===== config.mk =====
export PLATFORM = ihp-sg13g2
export DESIGN_NAME = matrix_mul_seq
export DESIGN_NICKNAME = d
export VERILOG_FILES = /design/src/rtl/matrix_mul_seq.sv
export SDC_FILE = /design/constraint.sdc
export NUM_CORES = 2
export LEC_CHECK = 0
export ABC_AREA = 1
export BUFFER_PORTS_ARGS = -buffer_cell sg13g2_buf_2
export CAP_MARGIN = 20
export CORE_AREA = 18 18 610 613
export CTS_BUF_LIST = sg13g2_buf_16
export CTS_CLUSTER_DIAMETER = 80
export DETAILED_ROUTE_END_ITERATION = 7
export DIE_AREA = 0 0 628 631
export SLEW_MARGIN = 25
export SYNTH_ARGS = -nofsm -noshare
export SYNTH_HDL_FRONTEND = slang
export SYNTH_SLANG_ARGS = --single-unit

===== constraint.sdc =====
create_clock -name clk -period 1.7 [get_ports clk]
set_input_delay 0.34 -clock clk [delete_from_list [all_inputs] [get_ports clk]]
set_output_delay 0.34 -clock clk [all_outputs]
set_load 0.005 [all_outputs]

===== src/rtl/matrix_mul_seq.sv =====
// Sequencer for a 4x4 single-precision matrix product C = A x B.
// It feeds an external dot-product unit one row/column pair per cycle and collects the results into C.
module matrix_mul_seq #(
  parameter int DOT_LAT = 0
) (
  input  logic         clk,
  input  logic         rst,
  input  logic         in_valid,
  output logic         in_ready,
  input  logic [511:0] mat_a,
  input  logic [511:0] mat_b,
  output logic [127:0] dot_a,
  output logic [127:0] dot_b,
  output logic         dot_issue,
  input  logic [31:0]  dot_result,
  output logic         out_valid,
  input  logic         out_ready,
  output logic [511:0] mat_c,
  output logic         busy
);

  // state | meaning
  // IDLE  | waiting for a job, in_ready high
  // RUN   | issuing pairs and collecting results
  // DONE  | mat_c complete, waiting for out_ready
  typedef enum logic [1:0] {IDLE, RUN, DONE} state_t;

  state_t         state, state_nxt;
  logic [511:0]   a_q, b_q;
  logic [3:0]     idx;
  logic           issue_end;
  logic           wb_live;
  logic [3:0]     wb_idx;
  logic [1:0]     row, col;

  assign row = idx[3:2];
  assign col = idx[1:0];

  always_ff @(posedge clk) begin
    if (rst) state <= IDLE;
    else     state <= state_nxt;
  end

  always_comb begin
    state_nxt = state;
    case (state)
      IDLE:    if (in_valid) state_nxt = RUN;
      RUN:     if (wb_live && wb_idx == 4'd15) state_nxt = DONE;
      DONE:    if (out_ready) state_nxt = IDLE;
      default: state_nxt = IDLE;
    endcase
  end

  always_comb begin
    in_ready  = (state == IDLE);
    busy      = (state != IDLE);
    out_valid = (state == DONE);
    dot_issue = (state == RUN) && !issue_end;
  end

  // idx stops at 15; issue_end marks that the last pair has gone out.
  always_ff @(posedge clk) begin
    if (rst) begin
      idx       <= 4'd0;
      issue_end <= 1'b0;
    end else if (state == IDLE && in_valid) begin
      a_q       <= mat_a;
      b_q       <= mat_b;
      idx       <= 4'd0;
      issue_end <= 1'b0;
    end else if (dot_issue) begin
      if (idx == 4'd15) issue_end <= 1'b1;
      else              idx       <= idx + 4'd1;
    end
  end

  always_comb begin
    dot_a = a_q[{row, 7'b0} +: 128];
    dot_b = '0;
    for (int k = 0; k < 4; k++)
      dot_b[32*k +: 32] = b_q[128*k + 32*int'(col) +: 32];
  end

  generate
    if (DOT_LAT == 0) begin : g_comb
      assign wb_live = dot_issue;
      assign wb_idx  = idx;
    end else begin : g_pipe
      logic [DOT_LAT-1:0] live_q;
      logic [3:0]         idx_q [DOT_LAT];

      always_ff @(posedge clk) begin
        if (rst) begin
          live_q <= '0;
        end else begin
          live_q[0] <= dot_issue;
          for (int i = 1; i < DOT_LAT; i++) live_q[i] <= live_q[i-1];
        end
      end

      always_ff @(posedge clk) begin
        idx_q[0] <= idx;
        for (int i = 1; i < DOT_LAT; i++) idx_q[i] <= idx_q[i-1];
      end

      assign wb_live = live_q[DOT_LAT-1];
      assign wb_idx  = idx_q[DOT_LAT-1];
    end
  endgenerate

  // dot_result is only looked at when a tracked issue lands, so garbage elsewhere is harmless.
  always_ff @(posedge clk) begin
    if (rst)          mat_c <= '0;
    else if (wb_live) mat_c[{wb_idx, 5'b0} +: 32] <= dot_result;
  end

endmodule


After elaboration in Yosys (flattened, before gate mapping)
Cells that the tools add are included.
W data, S select, Z words.
{ "classes": {"addsub": 5, "bitwise_logic": 2, "reduce_logical": 11, "eq_ne": 6, "shift": 7, "mux": 5} }
{ "op_table": {"columns": ["operator", "n"], "rows": [
  ["$shiftx A512 B11 Y32", 2],
  ["$bwmux W512", 1],
  ["$shift A32 B11 Y512 const A", 1],
  ["$shiftx A32 B11 Y512", 1],
  ["$shiftx A512 B10 Y128", 1],
  ["$shiftx A512 B10 Y32", 1],
  ["$shiftx A512 B8 Y32", 1],
  ["$add A9 B7 Y10 const A", 2],
  ["$neg A9 Y11", 1],
  ["$add A8 B7 Y9 const A", 1],
  ["$mux W2", 3],
  ["$pmux W2 S3", 1],
  ["$reduce_and A2 Y1", 3],
  ["$add A4 B1 Y4 const B", 1],
  ["$eq A4 B4 Y1 const B", 1],
  ["$ne A2 B2 Y1 const B", 2],
  ["$logic_and A1 B1 Y1", 3],
  ["$reduce_and A3 Y1", 1],
  ["$eq A2 B1 Y1 const B", 1],
  ["$eq A2 B2 Y1 const B", 1],
  ["$logic_not A2 Y1", 1],
  ["$ne A2 B1 Y1 const B", 1],
  ["$not A1 Y1", 2],
  ["$reduce_bool A2 Y1", 1],
  ["2 further kinds", 2]
]} }
{ "totals": {"out_inout_bits": 772, "ff_bits": 1543, "inputBits": 1060, "elab_cells": 42} }

Depth between registers and ports, before layout
{ "depth": {"ltp_word": 5, "mapped_depth": 13} }

Worst setup path before layout
OpenSTA, ideal clock, no wires.
{ "synth_timing": {"path_type": "input port to flip-flop", "from": "input rst", "to": "register b_q[169]", "arrival_ps": 1207, "n_path_buf": 7, "stages": 10, "path_slack_ps": 371, "required_time_ps": 1578, "cell_sequence": "buf_4 -> inv_1 -> buf_2 -> nand3_1 -> buf_1 -> buf_4 -> buf_8 -> buf_4 -> buf_4 -> mux2_1"} }
{ "synth_via": {"elab_chain_len": 2} }
{ "synth_lines": {"columns": ["item", "line_no", "text"], "rows": [
  ["start: declaration", "7", "input logic rst,"],
  ["$not A1 Y1 (no source line)", null, null],
  ["$reduce_and A2 Y1 (no source line)", null, null],
  ["end signal: assignment", "68", "b_q <= mat_b;"],
  ["end: declaration", "29", "logic [511:0] a_q, b_q;"]
]} }
Every way passes these cells.
A chain may end at the register's enable or synchronous reset.

Final worst setup path
{ "layout_timing": {"from": "register idx[0]", "to": "output dot_b[98]"} }
{ "layout_via": {"elab_chain_len": 2} }
{ "layout_lines": {"columns": ["item", "line_no", "text"], "rows": [
  ["start: declaration", "30", "logic [3:0] idx;"],
  ["start signal: assignment", "73", "else idx <= idx + 4'd1;"],
  ["$add A9 B7 Y10", "81", "dot_b[32*k +: 32] = b_q[128*k + 32*int'(col) +: 32];"],
  ["$shiftx A512 B11 Y32", "81", null],
  ["end: declaration", "13", "output logic [127:0] dot_b,"]
]} }
Every way passes these cells.

==> run_results.csv <==
group,metric,value,unit
outcome,outcome,"complete, but fails checks",
outcome,violations,"max-fanout violations, negative setup slack",
critical_path,endpoint_kind,"output pin",
die,start_util,35.5,%
detailed_routing,drc,0,
logic_synthesis,yosysSeqAreaShare,60.6,%
min_path,min_path_type,"in2reg",
power,power_density,524,nW/um2
power,p_leak,11800,nW
timing,rsz0062_at_grt,"true",
finish,final_common_cell,"buf_2",
logic_synthesis,synth_seq_cells,1543,
critical_path,arrival,1.58,ns
place,gp_congestion,0.679,
timing,setup_viol,278,
min_path,hold_path_depth,3,
place,placed_area,157000,um2
timing,hold_viol,0,
cts,clockBufferDepth,4,
global_route,overflow,0,
critical_path,cp-start-kind,"register",
timing,drv_fanout,2,
detailed_routing,drt_iter0_drc,6062,
finish,area_growth,57.4,%
timing,worst_slack,-0.216,ns
timing,tightest_slew,0.451,ns
timing,period_needed,1.92,ns
cts,clock_latency,0.48,ns
die,rows,157,
critical_path,reg2reg_slack,-0.07,ns
finish,final_cell_mix,"buf_2 (1989), tiehi (1543), dfrbpq_1 (1539)",
die,die_area,396000,um2
logic_synthesis,synthFlopType,"dfrbpq_1",
critical_path,required,1.36,ns
critical_path,r2r_start,"idx[0]",
logic_synthesis,syn_area,125000,um2
timing,slew_violations,0,
die,io_pins,1832,
power,power.total,103,mW
global_route,grt_pass1_vias,65600,
global_route,grt.metal2_usage,33.6,%
finish,layout.nets,12300,
global_route,busiest_layer,"Metal2",
die,die_w,628,um
die,fp.dieH,631,um
detailed_routing,ant_nets,0,
logic_synthesis,syn-instance-count,6061,
critical_path,worstRegToRegCells,16,
global_route,grt_first_pass_wirelength,618,mm
logic_synthesis,synthDistinctLibCells,25,
cts,tritoncts,"done",
power,ir_worst_vdd,20000,uV
cts,clk_pin_slew,0.03,ns
run,drv_cap,0,
place,dp_hpwl,356,mm
global_route,antenna_found_initial,22,
global_route,metal3_usage,22.5,%
global_route,grt_max_degree,17,
global_route,grt_use_metal4,1.99,%
finish,drive_gt1_share,28.4,%
detailed_routing,firstDrtPassIters,7,
timing,slew_headroom,82.0,%
detailed_routing,viasPerCell,5.90,
finish,final_area,196000,um2
logic_synthesis,postSynthAreaPerCell,20.6,um2
cts,cts_made_buffers,246,
detailed_routing,wl_per_cell,41.4,um
die,taps,0,
cts,cts_sinks,1543,
cts,clockRootBuffer,"buf_16",
timing,period_share,113,%
critical_path,path_max_fanout,7,
global_route,track_usage,14.2,%
min_path,holdPathEnd,"mat_c[393]",
timing,fin_skew,0.0233,ns
place,port-buffer-count,1831,
detailed_routing,routed_wl,468,mm
timing,maxClockFrequency,0.522,GHz
min_path,hold_start,"dot_result[9]",
die,core-area,351000,um2
logic_synthesis,ys_warn_count,1,
timing,hold_slack,0.188,ns
critical_path,r2r-end,"mat_c[174]",
detailed_routing,vias,66700,
critical_path,critPathKind,"reg2out",
cts,cts_max_level,5,
stage by stage:
| step | setup WS, ns | TNS [ns] | std cells | util [%] |
|---|---|---|---|---|
| after floorplan | 0.371 | 0 | 7603 | - |
| after global placement | -0.147 | -39.59 | 9819 | 44.6 |
| after detailed placement | -0.241 | -51.02 | 9828 | 44.6 |
| after CTS | -0.469 | -194.94 | 11300 | 54.9 |
| after global routing | -0.513 | -115.93 | 11300 | 55.9 |
| final | -0.216 | -33.80 | 11300 | 55.9 |
critical path, cell delays in order (launching register included):
cell,delay [ns]
dfrbpq_2,0.20
buf_8,0.08
nand2_2,0.07
inv_8,0.05
buf_16,0.09
buf_4,0.08
buf_8,0.07
nand2_2,0.05
nand4_1,0.16
buf_2,0.15
buf_8,0.09
what timing repair did:
item	4_1_cts	5_1_grt
setup buffers	125	80
hold buffers	1050	1
pin swaps	134	215
setup endpoints to repair	282	826
resized for setup	775	460
hold endpoints to repair	1093	1
cell families after synthesis:
| kind of cell | share of synthesized area [%] |
|---|---|
| compound gates | 8.32 |
| buf+inv | 5.55 |
| flops | 60.6 |
| mux | 14.9 |
| other cells | 0.00582 |
| simple gates | 10.6 |
synth_stat cells, types with 8 or more instances:
cell,number,area share (%)
dfrbpq_1,1543,61
mux2_1,1024,15
nand2_1,817,4.8
a21oi_1,539,3.9
nor2_1,452,2.6
a22oi_1,319,2.8
nand2b_1,232,1.7
o21ai_1,223,1.6
buf_1,205,1.2
inv_1,196,0.86
buf_4,137,1.6
buf_2,130,0.95
nand3_1,57,0.41
nor2_2,51,0.45
buf_8,46,0.87
nand4_1,40,0.35
nor2b_1,14,0.10
inv_2,12,0.070
nand2b_2,8,0.093
cell type report:
| type | instances | area (um2) |
|---|---|---|
| fillers | 17100 | 155000 |
| diodes | 15 | 81.6 |
| tie cells | 1543 | 11200 |
| flip-flops and latches | 1543 | 75600 |
| clock inverters | 13 | 90.7 |
| clock buffers | 253 | 11500 |
| repair buffers | 3933 | 52900 |
| inverters | 210 | 1240 |
| multi-input cells | 3789 | 43700 |
layer usage:
layer	part of all wire [%]	wire length [um]	vias up
Metal4	8.5	39900	109
Metal2	48	225000	32200
Metal1	-	-	30800
Metal5	0.37	1720	-
Metal3	43	201000	3601
sequential cells by signal (all words and copies together), names as in the netlist:
signal	flops
idx	4
issue_end	1
a_q	512
mat_c	512
state	2
b_q	512
report_power, final:
| group | switching, mW | internal, mW |
|---|---|---|
| combinational | 5.26 | 6.81 |
| sequential | 2.52 | 54.7 |
| clock | 11.8 | 21.7 |
| total | 19.6 | 83.2 |
worst max path at each step:
stage,slack (ns),from,to,cells past startpoint
final,-0.22,idx[0],dot_b[98],10
after global routing,-0.51,idx[0],dot_b[111],10
after CTS,-0.47,idx[2],dot_a[4],8
after detailed placement,-0.24,rst,b_q[184],9
after global placement,-0.15,idx[3],dot_a[30],7
after floorplan,0.37,rst,b_q[169],10
No activity file was read; power rests on OpenSTA's default activity.
